==> src/rtl/dfs_pkg.sv <==
// Shared types and defaults for the DFS multi-channel frequency controller.
package dfs_pkg;

   typedef enum logic [1:0] {
      S_BOOT     = 2'd0,
      S_SCAN     = 2'd1,
      S_WAIT_ACK = 2'd2
   } state_t;

   localparam int DEF_N_FREQ = 6;
   localparam int DEF_FREQS [DEF_N_FREQ] = '{480, 440, 400, 360, 320, 280};

   function automatic int ch_w(input int n);
      return (n > 1) ? $clog2(n) : 1;
   endfunction

endpackage

==> src/rtl/rr_arbiter.sv <==
// Round-robin arbiter: one-hot grant, search starts after the last accepted grant.
module rr_arbiter
   import dfs_pkg::*;
#(
   parameter int N = 4
)(
   input  logic         clk,
   input  logic         rst,
   input  logic [N-1:0] req,
   input  logic         advance,
   output logic [N-1:0] grant
);

   localparam int PW = ch_w(N);

   logic [PW-1:0] r_last;
   logic [PW-1:0] w_gnt_idx;
   logic          w_found;

   always_comb begin
      grant     = '0;
      w_found   = 1'b0;
      w_gnt_idx = r_last;
      for (int off = 1; off <= N; off++) begin
         if (!w_found && req[(int'(r_last) + off) % N]) begin
            w_found   = 1'b1;
            w_gnt_idx = PW'((int'(r_last) + off) % N);
            grant[(int'(r_last) + off) % N] = 1'b1;
         end
      end
   end

   // Reset to the top channel so channel 0 wins the first search.
   always_ff @(posedge clk or posedge rst) begin
      if (rst) begin
         r_last <= PW'(N - 1);
      end else if (advance && w_found) begin
         r_last <= w_gnt_idx;
      end
   end

endmodule

==> src/rtl/multi_freq_ctrl.sv <==
// Multi-channel DFS frequency controller: boot-time programming, round-robin
// FIFO servicing, ack timeout with bounded re-issue and sticky error/clamp flags.
//
// state      | meaning
// S_BOOT     | walk channels in order, programming the boot frequency
// S_SCAN     | grant one FIFO request per cycle, pop and maybe issue
// S_WAIT_ACK | command outstanding; wait for ack, re-issue on timeout
module multi_freq_ctrl
   import dfs_pkg::*;
#(
   parameter int DATA_WIDTH  = 13,
   parameter int N_FREQ      = DEF_N_FREQ,
   parameter int FREQS [N_FREQ] = DEF_FREQS,
   parameter int PLL_FREQ    = 1,
   parameter int N_CH        = 4,
   parameter int IDX_W       = 8,
   parameter int ACK_TIMEOUT = 64,
   parameter int MAX_RETRY   = 3,
   localparam int CH_W       = ch_w(N_CH)
)(
   input  logic                    clk,
   input  logic                    rst,
   input  logic [N_CH-1:0]         enable_i,
   input  logic [N_CH*IDX_W-1:0]   freq_data_i,
   input  logic [N_CH-1:0]         freq_empty_i,
   output logic [N_CH-1:0]         freq_pop_o,
   output logic                    dfs_en_o,
   output logic [CH_W-1:0]         dfs_ch_o,
   output logic [DATA_WIDTH-1:0]   dfs_data_o,
   input  logic                    dfs_ack_i,
   output logic [N_CH*IDX_W-1:0]   cur_idx_o,
   output logic [N_CH-1:0]         err_o,
   output logic [N_CH-1:0]         clamp_o
);

   localparam int TMR_W = ch_w(ACK_TIMEOUT);
   localparam int RET_W = ch_w(MAX_RETRY + 1);
   localparam int BC_W  = CH_W + 1;
   localparam logic [DATA_WIDTH-1:0] BOOT_WORD = DATA_WIDTH'(FREQS[PLL_FREQ]);

   state_t                       r_state;
   state_t                       w_next_state;
   logic [BC_W-1:0]              r_boot_ch;
   logic                         r_dfs_en;
   logic [CH_W-1:0]              r_dfs_ch;
   logic [DATA_WIDTH-1:0]        r_dfs_data;
   logic [IDX_W-1:0]             r_txn_idx;
   logic [TMR_W-1:0]             r_timer;
   logic [RET_W-1:0]             r_retry;
   logic [N_CH-1:0][IDX_W-1:0]   r_cur_idx;
   logic [N_CH-1:0]              r_err;
   logic [N_CH-1:0]              r_clamp;

   logic [N_CH-1:0][IDX_W-1:0]   w_fdata;
   logic [N_CH-1:0]              w_req;
   logic [N_CH-1:0]              w_grant;
   logic [CH_W-1:0]              w_gnt_ch;
   logic [IDX_W-1:0]             w_gnt_raw;
   logic                         w_gnt_clamped;
   logic [IDX_W-1:0]             w_gnt_idx;
   logic [CH_W-1:0]              w_boot_sel;
   logic                         w_issue;
   logic [CH_W-1:0]              w_issue_ch;
   logic [IDX_W-1:0]             w_issue_idx;
   logic [DATA_WIDTH-1:0]        w_issue_word;
   logic [N_CH-1:0]              w_pop;
   logic                         w_advance;
   logic [N_CH-1:0]              w_clamp_set;
   logic                         w_done;
   logic                         w_commit;
   logic                         w_err_set;
   logic                         w_boot_inc;
   logic                         w_retry;

   assign w_fdata    = freq_data_i;
   assign w_req      = enable_i & ~freq_empty_i & {N_CH{r_state == S_SCAN}};
   assign w_boot_sel = r_boot_ch[CH_W-1:0];

   rr_arbiter #(.N(N_CH)) u_rr_arbiter (
      .clk     (clk),
      .rst     (rst),
      .req     (w_req),
      .advance (w_advance),
      .grant   (w_grant)
   );

   always_comb begin
      w_gnt_ch = '0;
      for (int k = 0; k < N_CH; k++) begin
         if (w_grant[k]) w_gnt_ch = CH_W'(k);
      end
      w_gnt_raw     = w_fdata[w_gnt_ch];
      w_gnt_clamped = (w_gnt_raw >= IDX_W'(N_FREQ));
      w_gnt_idx     = w_gnt_clamped ? IDX_W'(N_FREQ - 1) : w_gnt_raw;
   end

   always_comb begin
      w_issue_word = '0;
      for (int k = 0; k < N_FREQ; k++) begin
         if (w_issue_idx == IDX_W'(k)) w_issue_word = DATA_WIDTH'(FREQS[k]);
      end
   end

   always_comb begin
      w_next_state = r_state;
      w_issue      = 1'b0;
      w_issue_ch   = r_dfs_ch;
      w_issue_idx  = r_txn_idx;
      w_pop        = '0;
      w_advance    = 1'b0;
      w_clamp_set  = '0;
      w_done       = 1'b0;
      w_commit     = 1'b0;
      w_err_set    = 1'b0;
      w_boot_inc   = 1'b0;
      w_retry      = 1'b0;
      case (r_state)
         S_BOOT: begin
            if (r_boot_ch >= BC_W'(N_CH)) begin
               w_next_state = S_SCAN;
            end else if (enable_i[w_boot_sel]) begin
               w_issue      = 1'b1;
               w_issue_ch   = w_boot_sel;
               w_issue_idx  = IDX_W'(PLL_FREQ);
               w_next_state = S_WAIT_ACK;
            end else begin
               w_boot_inc = 1'b1;
            end
         end
         S_SCAN: begin
            if (|w_grant) begin
               w_pop       = w_grant;
               w_advance   = 1'b1;
               w_clamp_set = w_grant & {N_CH{w_gnt_clamped}};
               // A request matching the committed index is consumed silently.
               if (w_gnt_idx != r_cur_idx[w_gnt_ch]) begin
                  w_issue      = 1'b1;
                  w_issue_ch   = w_gnt_ch;
                  w_issue_idx  = w_gnt_idx;
                  w_next_state = S_WAIT_ACK;
               end
            end
         end
         S_WAIT_ACK: begin
            if (dfs_ack_i) begin
               w_commit = 1'b1;
               w_done   = 1'b1;
            end else if (r_timer == '0) begin
               if (r_retry == RET_W'(MAX_RETRY)) begin
                  w_err_set = 1'b1;
                  w_done    = 1'b1;
               end else begin
                  w_retry = 1'b1;
               end
            end
            if (w_done) begin
               if (r_boot_ch < BC_W'(N_CH)) begin
                  w_boot_inc   = 1'b1;
                  w_next_state = S_BOOT;
               end else begin
                  w_next_state = S_SCAN;
               end
            end
         end
         default: w_next_state = S_BOOT;
      endcase
   end

   always_ff @(posedge clk or posedge rst) begin
      if (rst) r_state <= S_BOOT;
      else     r_state <= w_next_state;
   end

   always_ff @(posedge clk or posedge rst) begin
      if (rst) begin
         r_boot_ch  <= '0;
         r_dfs_en   <= 1'b0;
         r_dfs_ch   <= '0;
         r_dfs_data <= BOOT_WORD;
         r_txn_idx  <= IDX_W'(PLL_FREQ);
         r_timer    <= '0;
         r_retry    <= '0;
         r_err      <= '0;
         r_clamp    <= '0;
         for (int c = 0; c < N_CH; c++) r_cur_idx[c] <= IDX_W'(PLL_FREQ);
      end else begin
         r_dfs_en <= w_issue | w_retry;
         // Timer holds ACK_TIMEOUT-1 on the strobe cycle so it reaches zero
         // on the last waiting cycle and the re-issue lands exactly on +ACK_TIMEOUT.
         if (w_issue) begin
            r_dfs_ch   <= w_issue_ch;
            r_dfs_data <= w_issue_word;
            r_txn_idx  <= w_issue_idx;
            r_timer    <= TMR_W'(ACK_TIMEOUT - 1);
            r_retry    <= '0;
         end else if (r_state == S_WAIT_ACK) begin
            if (w_done) begin
               r_timer <= '0;
               r_retry <= '0;
            end else if (w_retry) begin
               r_timer <= TMR_W'(ACK_TIMEOUT - 1);
               r_retry <= r_retry + 1'b1;
            end else begin
               r_timer <= r_timer - 1'b1;
            end
         end
         if (w_commit)   r_cur_idx[r_dfs_ch] <= r_txn_idx;
         if (w_err_set)  r_err <= r_err | (N_CH'(1) << r_dfs_ch);
         if (w_boot_inc) r_boot_ch <= r_boot_ch + 1'b1;
         r_clamp <= r_clamp | w_clamp_set;
      end
   end

   assign freq_pop_o = w_pop;
   assign dfs_en_o   = r_dfs_en;
   assign dfs_ch_o   = r_dfs_ch;
   assign dfs_data_o = r_dfs_data;
   assign cur_idx_o  = r_cur_idx;
   assign err_o      = r_err;
   assign clamp_o    = r_clamp;

endmodule

==> config.mk <==
export PLATFORM = asap7
export DESIGN_NAME = multi_freq_ctrl
export DESIGN_NICKNAME = d
export VERILOG_FILES = /design/src/rtl/dfs_pkg.sv /design/src/rtl/rr_arbiter.sv /design/src/rtl/multi_freq_ctrl.sv
export SDC_FILE = /design/constraint.sdc
export NUM_CORES = 1
export LEC_CHECK = 0
export BUFFER_PORTS_ARGS = -buffer_cell BUFx2_ASAP7_75t_R
export CAP_MARGIN = 30
export CORE_ASPECT_RATIO = 1.2
export CORE_MARGIN = 1.5
export CORE_UTILIZATION = 55
export CORNER = BC
export DETAILED_ROUTE_END_ITERATION = 12
export GPL_ROUTABILITY_DRIVEN = 0
export GPL_TIMING_DRIVEN = 0
export PLACE_DENSITY_LB_ADDON = 0.1
export SYNTH_ARGS = -nofsm -noshare
export SYNTH_HDL_FRONTEND = slang
export SYNTH_SLANG_ARGS = --single-unit
==> constraint.sdc <==
# times in ps, capacitances in fF
create_clock -name clk -period 670 [get_ports clk]
set_clock_uncertainty 10 [all_clocks]
set_input_delay 167.5 -clock clk [delete_from_list [all_inputs] [get_ports clk]]
set_output_delay 167.5 -clock clk [all_outputs]
set_load 1 [all_outputs]
==> results of run 1 <==
-- sequential cells by signal, summed over array words and instances (netlist names) --
| register | flops |
|---|---|
| r_state | 2 |
| clamp_o | 4 |
| r_timer | 6 |
| cur_idx_o | 32 |
| dfs_en_o | 1 |
| err_o | 4 |
| r_txn_idx | 8 |
| r_boot_ch | 3 |
| u_rr_arbiter.r_last | 2 |
| dfs_ch_o | 2 |
| r_retry | 2 |
| dfs_data_o | 6 |
-- worst paths after layout --
| check | start | endpoint | slack, ps |
|---|---|---|---|
| setup / recovery | enable_i[1] | freq_pop_o[3] | 136 |
| hold / removal | err_o[0] | err_o[0] | 27 |
| setup reg to reg | r_state[1] | dfs_ch_o[1] | 221 |
| hold reg to reg | err_o[0] | err_o[0] | 27 |
| max in group asynchronous | rst | cur_idx_o[16] | 437 |
| min in group asynchronous | rst | r_timer[3] | 121 |
-- worst max-delay path, stage by stage --
cell	delay [ps]
BUFx2	13
INVx1	8
OR4x1	26
BUFx3	19
OR3x1	25
AO221x1	24
BUFx6f	16
NAND2x2	18
AND2x2	22
BUFx2	14
-- kinds of logic (layout without fill, tap and decap cells) --
group                  after synthesis  in the layout  synth area share
AND/OR/NAND/NOR                    155            155             0.231
AO/OA/AOI/OAI                      120            120             0.219
buffers and inverters              110            222            0.0975
flip-flops                          72             72             0.436
XOR/XNOR                             6              6            0.0154
other                                2             79           0.00140
-- metrics by stage --
| stage | hold slack, ps | instances | util | total power [mW] |
|---|---|---|---|---|
| floorplan | 25.9 | 542 | - | 0.652 |
| global placement | 27.0 | 721 | 0.684 | 0.754 |
| detailed placement | 27.0 | 723 | 0.690 | 0.760 |
| CTS | 27.4 | 738 | 0.706 | 0.879 |
| global route | 28.6 | 738 | 0.706 | 0.908 |
| finish | 27.3 | 738 | 0.706 | 0.878 |
-- final cells by class --
cell class | count | area (sq um) | area share
multi-input combinational | 281 | 29.1 | 0.374
sequential | 72 | 27.3 | 0.351
timing repair buffer | 97 | 7.57 | 0.0972
inverter | 77 | 3.46 | 0.0444
tie | 79 | 3.46 | 0.0444
buffer | 33 | 2.67 | 0.0343
tap | 84 | 2.45 | 0.0315
clock buffer | 12 | 1.56 | 0.0200
clock inverter | 3 | 0.262 | 0.00337
-- synth_stat cells (all sizes together), types with 6 or more instances --
master     count  area [sq um]
AND2          16          1.46
AND3          14          1.25
AND4          13          1.33
AND5           6         0.700
AO21          31          2.71
BUF           33          2.67
DFFASRHQN     72          27.3
INV           77          3.44
NAND2         52          4.61
NOR2          11         0.962
OA21          38          3.88
OA211         10          1.17
OAI21         10          1.17
OR3           24          2.10
OR4            9         0.919
XNOR2          6         0.962
-- routing by layer --
layer | share of wire | wire (um) | global-route usage
M2 | 0.32 | 463 | 0.183
M3 | 0.54 | 777 | 0.213
M4 | 0.081 | 118 | 0.0194
M5 | 0.063 | 92 | 0.0388
M6 | 0 | 0 | 0
M7 | 0 | 0 | 0
-- power groups by stage --
stage               logic [mW]  registers [mW]  clock network (mW)
floorplan                0.361           0.291                   0
global placement         0.457           0.297                   0
detailed placement       0.463           0.297                   0
CTS                      0.465           0.293               0.122
global route             0.485           0.296               0.126
finish                   0.464           0.292               0.122
==> run summary, run 1 <==
===============================================================================================
Min-delay worst type .............................................................   reg -> reg
Endpoint arrival time on the critical path .......................................       356 ps
Number of detailed-routing iterations run before antenna repair ..................            4
Worst-path fanout max ............................................................           10
Top library cells by usage in the layout, fill and taps aside .................... BUFx2 (122), INVx1 (72), DFFASRHQNx1 (72), TIEHIx1 (72), NAND2x1 (51)
Total setup buffers inserted after CTS ...........................................            0
Count of clock tree sinks ........................................................           72
Outcome .......................................................................... complete, no violations
Max VDD drop .....................................................................      4.32 mV
Cell count after synthesis .......................................................          465
Placement row count ..............................................................           42
Number of buffers added on ports .................................................           95
Smallest setup slack after layout ................................................       136 ps
Routed Wire Length ...............................................................      1450 um
Pwr/cell area .................................................................... 11300 mW/mm^2
Reported leakage power ...........................................................      40.8 nW
Cell depth of the worst flop-to-flop path ........................................           15
Post-synth ARST share ............................................................         1.00
Relative slew slack ..............................................................        0.790
Die Wd ...........................................................................      12.7 um
Post-synthesis sequential area ratio .............................................        0.436
Most frequent standard cell in the layout excluding fill and tap cells ...........        BUFx2
Number of inserted filler cells in the final layout ..............................          642
Cell area after synthesis ........................................................   62.6 sq um
Count of cells resized by post-cts repair ........................................            0
Flip-flop and latch count after synthesis ........................................           72
Final Instance Area ..............................................................   77.9 sq um
Via count ........................................................................         5055
Initial DRC count ................................................................           96
Internal power ...................................................................       539 uW
Number of nets in the final layout ...............................................          693
Pre-CTS setup slack ..............................................................       103 ps
Register share of total power ....................................................        0.333
RSZ-0062 raised after global routing .............................................        false
Total CTS buffers ................................................................            9
Count of different cell masters after synthesis ..................................           41
Number of top-level design ports .................................................          103
Fraction of layout instances using a drive strength above 1 ......................        0.356
Height of the die ................................................................      14.7 um
Post-detailed-route via-to-cell ratio ............................................         6.85
Layout Area Growth over Synthesis ................................................        24.3%
Area of the placeable core .......................................................    110 sq um
Path type of the worst setup path ................................................    in -> out
Avg WL per Cell ..................................................................      1.97 um
Reported net switching power .....................................................       338 uW
Clock root buffer ................................................................        BUFx4
Required time reported for the critical path endpoint ............................       493 ps
Placed Instance Area .............................................................   76.0 sq um
Total half-perimeter wirelength after legalization and detailed placement ........      1170 um
Minimum period implied by the final worst setup slack ............................       534 ps
Total overflow reported by the global router .....................................            0
Largest net degree at the start of global routing ................................           33
Fraction of power consumed by the clock network ..................................        0.139
Setup TNS ........................................................................         0 ps
Per-instance average area after synthesis ........................................  0.135 sq um
Warnings from Yosys ..............................................................            1
Critical Path Sink Type .......................................................... primary output
Hold buffer count at CTS .........................................................            0
Most used DFF post-synth .........................................................  DFFASRHQNx1
Maximum clock rate ...............................................................     1870 MHz
Switching power as a share of total power ........................................        0.386
Number of buffers between clock root and the deepest sink ........................            2
Part of the total power dissipated in combinational logic ........................        0.529
Clock input transition at the sequential cells of the worst setup and hold paths .        17 ps
Number of levels the H-tree was split into .......................................            3
Final cycle utilization of the critical path .....................................        0.797
Max-slew violation count .........................................................            0
Pin slew with the least headroom to its limit ....................................      67.1 ps
Endpoints failing hold ...........................................................            0
Final Setup Violations ...........................................................            0
Cell depth of the worst min-delay path ...........................................            1
Effective utilization at floorplan ...............................................        0.568
First-pass GRT wire length .......................................................      2280 um
Max-cap violation count ..........................................................            0
Final ANT Viol Nets ..............................................................            0
Insertion delay of the later-clocked pin in the worst-skew pair ..................        47 ps
Number of global-route vias before repair ........................................         4709
Drt drc ..........................................................................            0
CTS tree .........................................................................         done
Combined global-route utilization of all metal layers ............................       0.0938
DIE AREA .........................................................................    187 sq um
Crit start category ..............................................................    input pin
Antenna diode count ..............................................................            0
===============================================================================================
No activity file was read; power rests on OpenSTA's default activity.
==> inputs of run 2 (changes only) <==
--- a/config.mk
+++ b/config.mk
@@ -9,7 +9,7 @@
 export CAP_MARGIN = 30
 export CORE_ASPECT_RATIO = 1.2
 export CORE_MARGIN = 1.5
-export CORE_UTILIZATION = 55
+export CORE_UTILIZATION = 51
 export CORNER = BC
 export DETAILED_ROUTE_END_ITERATION = 12
 export GPL_ROUTABILITY_DRIVEN = 0
==> constraint.sdc (replaced) <==
# times in ps, capacitances in fF
create_clock -name clk -period 430 [get_ports clk]
set_clock_uncertainty 10 [all_clocks]
set_input_delay 107.5 -clock clk [delete_from_list [all_inputs] [get_ports clk]]
set_output_delay 107.5 -clock clk [all_outputs]
set_load 1 [all_outputs]
==> run 2 against run 1 <==
  * Worst setup slack worse by 130 ps
  * Final cell count is 2.0% higher
  * Cell area is 1.1% higher
  * Routed wire length is 2.9% lower
  * Worst hold slack better by 0.058 ps
  * Via count is 0.87% lower
  * Critical path depth is 5 higher
  * Die area is 6.1% higher
  * Combinational power is 60% higher
  * Clock power is 39% higher
  * Critical endpoint is now dfs_data_o[4]
  * Largest cell class unchanged
  * Highest routed layer unchanged
==> run summary, run 2 (synthesis results as in run 1) <==
===============================================================================================
Worst-path fanout max ............................................................            8   was 10
Final worst hold slack ...........................................................      27.4 ps   was 27.3 ps
CTS tree .........................................................................         done   unchanged
First-pass GRT wire length .......................................................      2240 um   was 2280 um
Combined global-route utilization of all metal layers ............................       0.0857   was 0.0938
Placement row count ..............................................................           44   was 42
Area of the placeable core .......................................................    120 sq um   was 110 sq um
Fraction of layout instances using a drive strength above 1 ......................        0.371   was 0.356
Drt drc ..........................................................................            0   unchanged
Final Setup Violations ...........................................................            0   unchanged
Clock root buffer ................................................................        BUFx4   unchanged
Reported leakage power ...........................................................      41.8 nW   was 40.8 nW
DIE AREA .........................................................................    199 sq um   was 187 sq um
Number of inserted filler cells in the final layout ..............................          726   was 642
Number of buffers between clock root and the deepest sink ........................            2   unchanged
Hold buffer count at CTS .........................................................            0   unchanged
Avg WL per Cell ..................................................................      1.87 um   was 1.97 um
Crit start category ..............................................................    input pin   unchanged
Die Wd ...........................................................................      13.1 um   was 12.7 um
Hold worst-path end ..............................................................     err_o[0]   unchanged
Final Instance Area ..............................................................   78.7 sq um   was 77.9 sq um
Effective utilization at floorplan ...............................................        0.522   was 0.568
Outcome .......................................................................... complete, no violations   unchanged
Pwr/cell area .................................................................... 17300 mW/mm^2   was 11300 mW/mm^2
Total overflow reported by the global router .....................................            0   unchanged
Routed length on M4 ..............................................................       117 um   was 118 um
Routed Wire Length ...............................................................      1410 um   was 1450 um
Layout Area Growth over Synthesis ................................................        25.6%   was 24.3%
Critical register-to-register path endpoint ...................................... dfs_data_o[4]   was dfs_ch_o[1]
Min-delay worst type .............................................................   reg -> reg   unchanged
Source of the worst register-to-register timing path .............................   r_state[1]   unchanged
Initial DRC count ................................................................          146   was 96
Relative slew slack ..............................................................        0.644   was 0.790
Maximum clock rate ...............................................................     2360 MHz
Height of the die ................................................................      15.1 um   was 14.7 um
Flip-flop count of the largest register after layout .............................           32   unchanged
Wire length on M2 ................................................................       472 um   was 463 um
Fin util .........................................................................        0.656   was 0.706
Detail Route M3 WL ...............................................................       736 um   was 777 um
Clock input transition at the sequential cells of the worst setup and hold paths .        17 ps   about the same
RSZ-0062 raised after global routing .............................................        false   unchanged
Most frequent standard cell in the layout excluding fill and tap cells ...........        BUFx2   unchanged
Endpoints failing hold ...........................................................            0   unchanged
Critical Path Sink Type ..........................................................         flop   was primary output
Worst stage delay on the critical path ...........................................        34 ps   was 26 ps
CP Cell Sequence ................................................................. BUFx3 > INVx5 > OR4x1 > BUFx3 > OR3x1 > AO221x1 > BUFx6f > AND5x1 > AO221x1 > AO22x2 > OR4x1 > AND3x4 > OA33x2 > OR4x1 > OA211x2   was BUFx2 > INVx1 > OR4x1 > BUFx3 > OR3x1 > AO221x1 > BUFx6f > NAND2x2 > AND2x2 > BUFx2
Total CTS buffers ................................................................            9   unchanged
Reg2reg setup slack ..............................................................        19 ps   was 221 ps
Slowest-stage cell, CP ...........................................................        OR4x1   unchanged
Minimum period implied by the final worst setup slack ............................       424 ps
Path type of the worst setup path ................................................    in -> reg   was in -> out
Buffers & Inverters on Critical Path .............................................            4   was 5
Number of nets in the final layout ...............................................          705   was 693
Required time reported for the critical path endpoint ............................       461 ps   was 493 ps
Total half-perimeter wirelength after legalization and detailed placement ........      1140 um   was 1170 um
Count of clock tree sinks ........................................................           72   unchanged
Largest net degree at the start of global routing ................................           44   was 33
Top library cells by usage in the layout, fill and taps aside .................... BUFx2 (122), DFFASRHQNx1 (72), TIEHIx1 (72)   was BUFx2 (122), INVx1 (72), DFFASRHQNx1 (72), TIEHIx1 (72), NAND2x1 (51)
Worst hold path startpoint .......................................................     err_o[0]   unchanged
Final cycle utilization of the critical path .....................................        0.985
Pin slew with the least headroom to its limit ....................................       114 ps   was 67.1 ps
Number of levels the H-tree was split into .......................................            3   unchanged
Max-slew violation count .........................................................            0   unchanged
Cell repeated most along the worst path ..........................................        OR4x1   was BUFx2
Number of buffers added on ports .................................................           95   unchanged
Cell depth of the worst min-delay path ...........................................            1   unchanged
Cell depth of the worst flop-to-flop path ........................................           14   was 15
Number of detailed-routing iterations run before antenna repair ..................            4   unchanged
Number of top-level design ports .................................................          103   unchanged
Insertion delay of the later-clocked pin in the worst-skew pair ..................        47 ps   about the same
Endpoint arrival time on the critical path .......................................       455 ps   was 356 ps
Post-detailed-route via-to-cell ratio ............................................         6.65   was 6.85
Number of global-route vias before repair ........................................         4625   was 4709
Placed Instance Area .............................................................   76.0 sq um   about the same
Antenna diode count ..............................................................            0   unchanged
Kind of cell adding the most delay to the critical path .......................... simple AND/OR/NAND/NOR gates   unchanged
Via count ........................................................................         5011   was 5055
Max VDD drop .....................................................................      5.61 mV   was 4.32 mV
Max-cap violation count ..........................................................            0   unchanged
Final ANT Viol Nets ..............................................................            0   unchanged
===============================================================================================
## run 2: power by group
group,switching (mW),internal (mW),leakage [nW]
clock,0.0878,0.0817,1.24
combinational,0.370,0.371,32.1
sequential,0.0656,0.389,8.50
## run 2: worst max path at each step
stage | cells past startpoint | start | slack (ps) | end
2_1_floorplan | 15 | enable_i[1] | -33 | dfs_data_o[4]
3_3_place_gp | 16 | enable_i[1] | -76 | dfs_ch_o[1]
3_5_place_dp | 16 | enable_i[1] | -76 | dfs_ch_o[1]
4_1_cts | 15 | enable_i[1] | 0.9 | dfs_data_o[4]
5_1_grt | 15 | enable_i[1] | 2 | dfs_data_o[4]
6_report | 15 | enable_i[1] | 6 | dfs_data_o[4]
## run 2: layer usage
layer,share of wire,GRT usage
M2,0.33,0.172
M3,0.52,0.187
M4,0.083,0.0209
M6,0,0
M7,0,0
M5,0.059,0.0347
## run 2: metrics by stage
stage	setup TNS [ps]	total power [mW]	worst slack (ps)	cells
final	0	1.37	6.36	753
after global routing	0	1.42	1.76	753
after CTS	0	1.36	0.908	747
after detailed placement	-1319	1.18	-75.9	726
after global placement	-1317	1.18	-76.1	725
after floorplan	-373	1.02	-32.7	542
## run 2: repair_timing
| item | 4_1_cts | 5_1_grt |
|---|---|---|
| gates resized for setup | 3 | 0 |
| endpoints found under the setup margin | 15 | 3 |
| setup buffers | 8 | 6 |
| pin swaps | 6 | 5 |
## run 2: final cells by class
type / instances / area, sq um / share of cell area
Multi-Input combinational cell: 281 / 29.3 / 0.372
Sequential cell: 72 / 27.3 / 0.347
Timing Repair Buffer: 110 / 8.49 / 0.108
Inverter: 77 / 3.51 / 0.0447
Tie cell: 79 / 3.46 / 0.0439
Tap cell: 88 / 2.57 / 0.0326
Buffer: 32 / 2.52 / 0.0321
Clock buffer: 12 / 1.40 / 0.0178
Clock inverter: 2 / 0.175 / 0.00222
## run 2: worst register-to-register path, stage delays in order, from the launching register on
cell and delay, ps:
DFFASRHQNx1 53, INVx2 16, OR4x1 28, BUFx3 17, OR3x1 23, AO221x1 24
BUFx6f 16, AND5x1 20, AO221x1 23, AO22x2 24, OR4x1 34, AND3x4 25
OA33x2 31, OR4x1 33, OA211x2 31
==> inputs of run 3 (changes only) <==
--- a/config.mk
+++ b/config.mk
@@ -7,14 +7,17 @@
 export LEC_CHECK = 0
 export BUFFER_PORTS_ARGS = -buffer_cell BUFx2_ASAP7_75t_R
 export CAP_MARGIN = 30
+export CELL_PAD_IN_SITES_DETAIL_PLACEMENT = 1
+export CELL_PAD_IN_SITES_GLOBAL_PLACEMENT = 1
 export CORE_ASPECT_RATIO = 1.2
 export CORE_MARGIN = 1.5
-export CORE_UTILIZATION = 51
+export CORE_UTILIZATION = 40
 export CORNER = BC
 export DETAILED_ROUTE_END_ITERATION = 12
 export GPL_ROUTABILITY_DRIVEN = 0
 export GPL_TIMING_DRIVEN = 0
 export PLACE_DENSITY_LB_ADDON = 0.1
+export SLEW_MARGIN = 30
 export SYNTH_ARGS = -nofsm -noshare
 export SYNTH_HDL_FRONTEND = slang
 export SYNTH_SLANG_ARGS = --single-unit
==> run 3 against run 2 <==
  * Global-route usage is 0.58 points lower
  * Maximum frequency is 0.48% lower
  * Sequential power about the same
  * Worst setup slack got worse by 2.1 ps
  * Cell area grew 1.1%
  * Flip-flop and latch count is the same
  * Routed wire length rose by 13%
  * Non-clock buffer count down 4
  * Via count is 0.20% higher
  * Register-to-register slack worse by 5 ps
  * Largest cell class unchanged
  * Largest power group unchanged
  * Highest routed layer unchanged
==> run summary, run 3 (synthesis results as in run 1) <==
===============================================================================================
Drt drc ..........................................................................            0   unchanged
Insertion delay of the later-clocked pin in the worst-skew pair ..................        48 ps   was 47 ps
Path type of the worst setup path ................................................    in -> reg   unchanged
Clock root buffer ................................................................        BUFx4   unchanged
Relative slew slack ..............................................................        0.719   was 0.644
Total power after layout .........................................................      1.40 mW   was 1.37 mW
Count of clock tree sinks ........................................................           72   unchanged
Total CTS buffers ................................................................            9   unchanged
First-pass GRT wire length .......................................................      2470 um   was 2240 um
Final Instance Area ..............................................................   79.6 sq um   was 78.7 sq um
Wire length on M2 ................................................................       553 um   was 472 um
Post-detailed-route via-to-cell ratio ............................................         6.58   was 6.65
CP Cell Sequence ................................................................. BUFx3 > INVx5 > OR4x1 > BUFx3 > OR3x1 > AO221x1 > BUFx6f > AO32x1 > AOI221x1 > BUFx3 > XNOR2x2 > OR3x1 > AO22x2 > AND3x2 > OR4x1 > OA211x2   was BUFx3 > INVx5 > OR4x1 > BUFx3 > OR3x1 > AO221x1 > BUFx6f > AND5x1 > AO221x1 > AO22x2 > OR4x1 > AND3x4 > OA33x2 > OR4x1 > OA211x2
Number of global-route vias before repair ........................................         4884   was 4625
Maximum clock rate ...............................................................     2350 MHz   was 2360 MHz
Required time reported for the critical path endpoint ............................       462 ps   was 461 ps
Effective utilization at floorplan ...............................................        0.407   was 0.522
Number of standard cells in the final layout excluding fillers ...................          763   was 753
Routed length on M4 ..............................................................        94 um   was 117 um
Slowest-stage cell, CP ...........................................................        OR4x1   unchanged
Avg WL per Cell ..................................................................      2.09 um   was 1.87 um
Endpoints failing hold ...........................................................            0   unchanged
Placed Instance Area .............................................................   76.7 sq um   was 76.0 sq um
Clock input transition at the sequential cells of the worst setup and hold paths .        19 ps   was 17 ps
Number of buffers added on ports .................................................           95   unchanged
Final ANT Viol Nets ..............................................................            0   unchanged
Initial DRC count ................................................................          123   was 146
Top library cells by usage in the layout, fill and taps aside .................... BUFx2 (121), DFFASRHQNx1 (72), TIEHIx1 (72)   was BUFx2 (122), DFFASRHQNx1 (72), TIEHIx1 (72)
Timing endpoint of the critical path ............................................. dfs_data_o[7]   was dfs_data_o[4]
CP Depth .........................................................................           16   was 15
Kind of cell adding the most delay to the critical path .......................... simple AND/OR/NAND/NOR gates   unchanged
Largest net degree at the start of global routing ................................           28   was 44
Critical register-to-register path endpoint ...................................... dfs_data_o[7]   was dfs_data_o[4]
Pin slew with the least headroom to its limit ....................................      89.8 ps   was 114 ps
Endpoint arrival time on the critical path .......................................       458 ps   was 455 ps
Min-delay worst type .............................................................   reg -> reg   unchanged
Critical Path Sink Type ..........................................................         flop   unchanged
Max VDD drop .....................................................................      3.99 mV   was 5.61 mV
Placed Cells .....................................................................          739   was 726
Number of detailed-routing iterations run before antenna repair ..................            4   unchanged
Total half-perimeter wirelength after legalization and detailed placement ........      1300 um   was 1140 um
Layout Area Growth over Synthesis ................................................        27.0%   was 25.6%
Startpoint of the worst setup timing path ........................................  enable_i[1]   unchanged
Buffers & Inverters on Critical Path .............................................            5   was 4
Cell repeated most along the worst path ..........................................        BUFx3   was OR4x1
Placement row count ..............................................................           50   was 44
Most frequent standard cell in the layout excluding fill and tap cells ...........        BUFx2   unchanged
Reported leakage power ...........................................................      42.1 nW   was 41.8 nW
Detail Route M3 WL ...............................................................       852 um   was 736 um
Worst-path fanout max ............................................................            8   unchanged
Number of nets in the final layout ...............................................          701   was 705
Via count ........................................................................         5021   was 5011
RSZ-0062 raised after global routing .............................................        false   unchanged
Die Wd ...........................................................................      14.4 um   was 13.1 um
CTS tree .........................................................................         done   unchanged
Final Setup Violations ...........................................................            0   unchanged
Number of levels the H-tree was split into .......................................            3   unchanged
Minimum period implied by the final worst setup slack ............................       426 ps   was 424 ps
Final cycle utilization of the critical path .....................................        0.990   was 0.985
Height of the die ................................................................      16.7 um   was 15.1 um
Cell depth of the worst flop-to-flop path ........................................           15   was 14
Crit start category ..............................................................    input pin   unchanged
Fraction of layout instances using a drive strength above 1 ......................        0.370   was 0.371
Number of buffers between clock root and the deepest sink ........................            2   unchanged
Number of top-level design ports .................................................          103   unchanged
DIE AREA .........................................................................    241 sq um   was 199 sq um
Max-slew violation count .........................................................            0   unchanged
Area of the placeable core .......................................................    154 sq um   was 120 sq um
Reg2reg setup slack ..............................................................        14 ps   was 19 ps
Combined global-route utilization of all metal layers ............................       0.0799   was 0.0857
Flip-flop count of the largest register after layout .............................           32   unchanged
Max-cap violation count ..........................................................            0   unchanged
Worst stage delay on the critical path ...........................................        35 ps   was 34 ps
Pwr/cell area .................................................................... 17500 mW/mm^2   was 17300 mW/mm^2
Total overflow reported by the global router .....................................            0   unchanged
Source of the worst register-to-register timing path .............................   r_state[1]   unchanged
Routed Wire Length ...............................................................      1590 um   was 1410 um
Hold buffer count at CTS .........................................................            0   unchanged
Outcome .......................................................................... complete, no violations   unchanged
Antenna diode count ..............................................................            0   unchanged
===============================================================================================
## run 3: worst min path at each step
stage / from / end / cells after the start
after floorplan: err_o[2] / err_o[2] / 1
after CTS: err_o[1] / err_o[1] / 1
after global placement: err_o[3] / err_o[3] / 1
final: err_o[3] / err_o[3] / 1
after global routing: err_o[3] / err_o[3] / 1
after detailed placement: err_o[1] / err_o[1] / 1
## run 3: timing repair
| item | CTS | global route |
|---|---|---|
| setup buffers | 7 | 2 |
| endpoints found under the setup margin | 16 | 2 |
| pin swaps | 6 | 2 |
| gates resized for setup | 3 | 0 |
## run 3: report_power, final
group          switching [mW]  total (mW)  leakage [nW]  internal [mW]
clock network           0.102       0.200          1.60         0.0988
registers              0.0664       0.455          8.50          0.389
logic                   0.374       0.740          32.0          0.365
## run 3: layer usage
layer / share of wire / vias to the layer above / track usage
M4: 0.059 / 94 / 0.0206
M3: 0.54 / 260 / 0.176
M5: 0.057 / 0 / 0.0313
M1: - / 1881 / -
M2: 0.35 / 2786 / 0.158
M6: 0 / 0 / 0
M7: 0 / - / 0
## run 3: final cells by class
| class | instances | area (sq um) |
|---|---|---|
| buffer | 32 | 2.52 |
| clock buffer | 12 | 1.56 |
| clock inverter | 4 | 0.598 |
| fill | 1117 | 74.3 |
| inverter | 77 | 3.51 |
| multi-input combinational | 281 | 29.3 |
| sequential | 72 | 27.3 |
| tap | 100 | 2.92 |
| tie | 79 | 3.46 |
| timing repair buffer | 106 | 8.43 |
## run 3: metrics by stage
stage,hold slack (ps),utilization,setup WS [ps],setup TNS [ps]
after CTS,27.7,0.516,4.02,0
final,27.6,0.517,4.30,0
after global routing,28.9,0.517,1.00,0
after detailed placement,27.3,0.498,-80.0,-1425
after floorplan,25.9,-,-32.7,-373
after global placement,27.1,0.494,-79.2,-1395
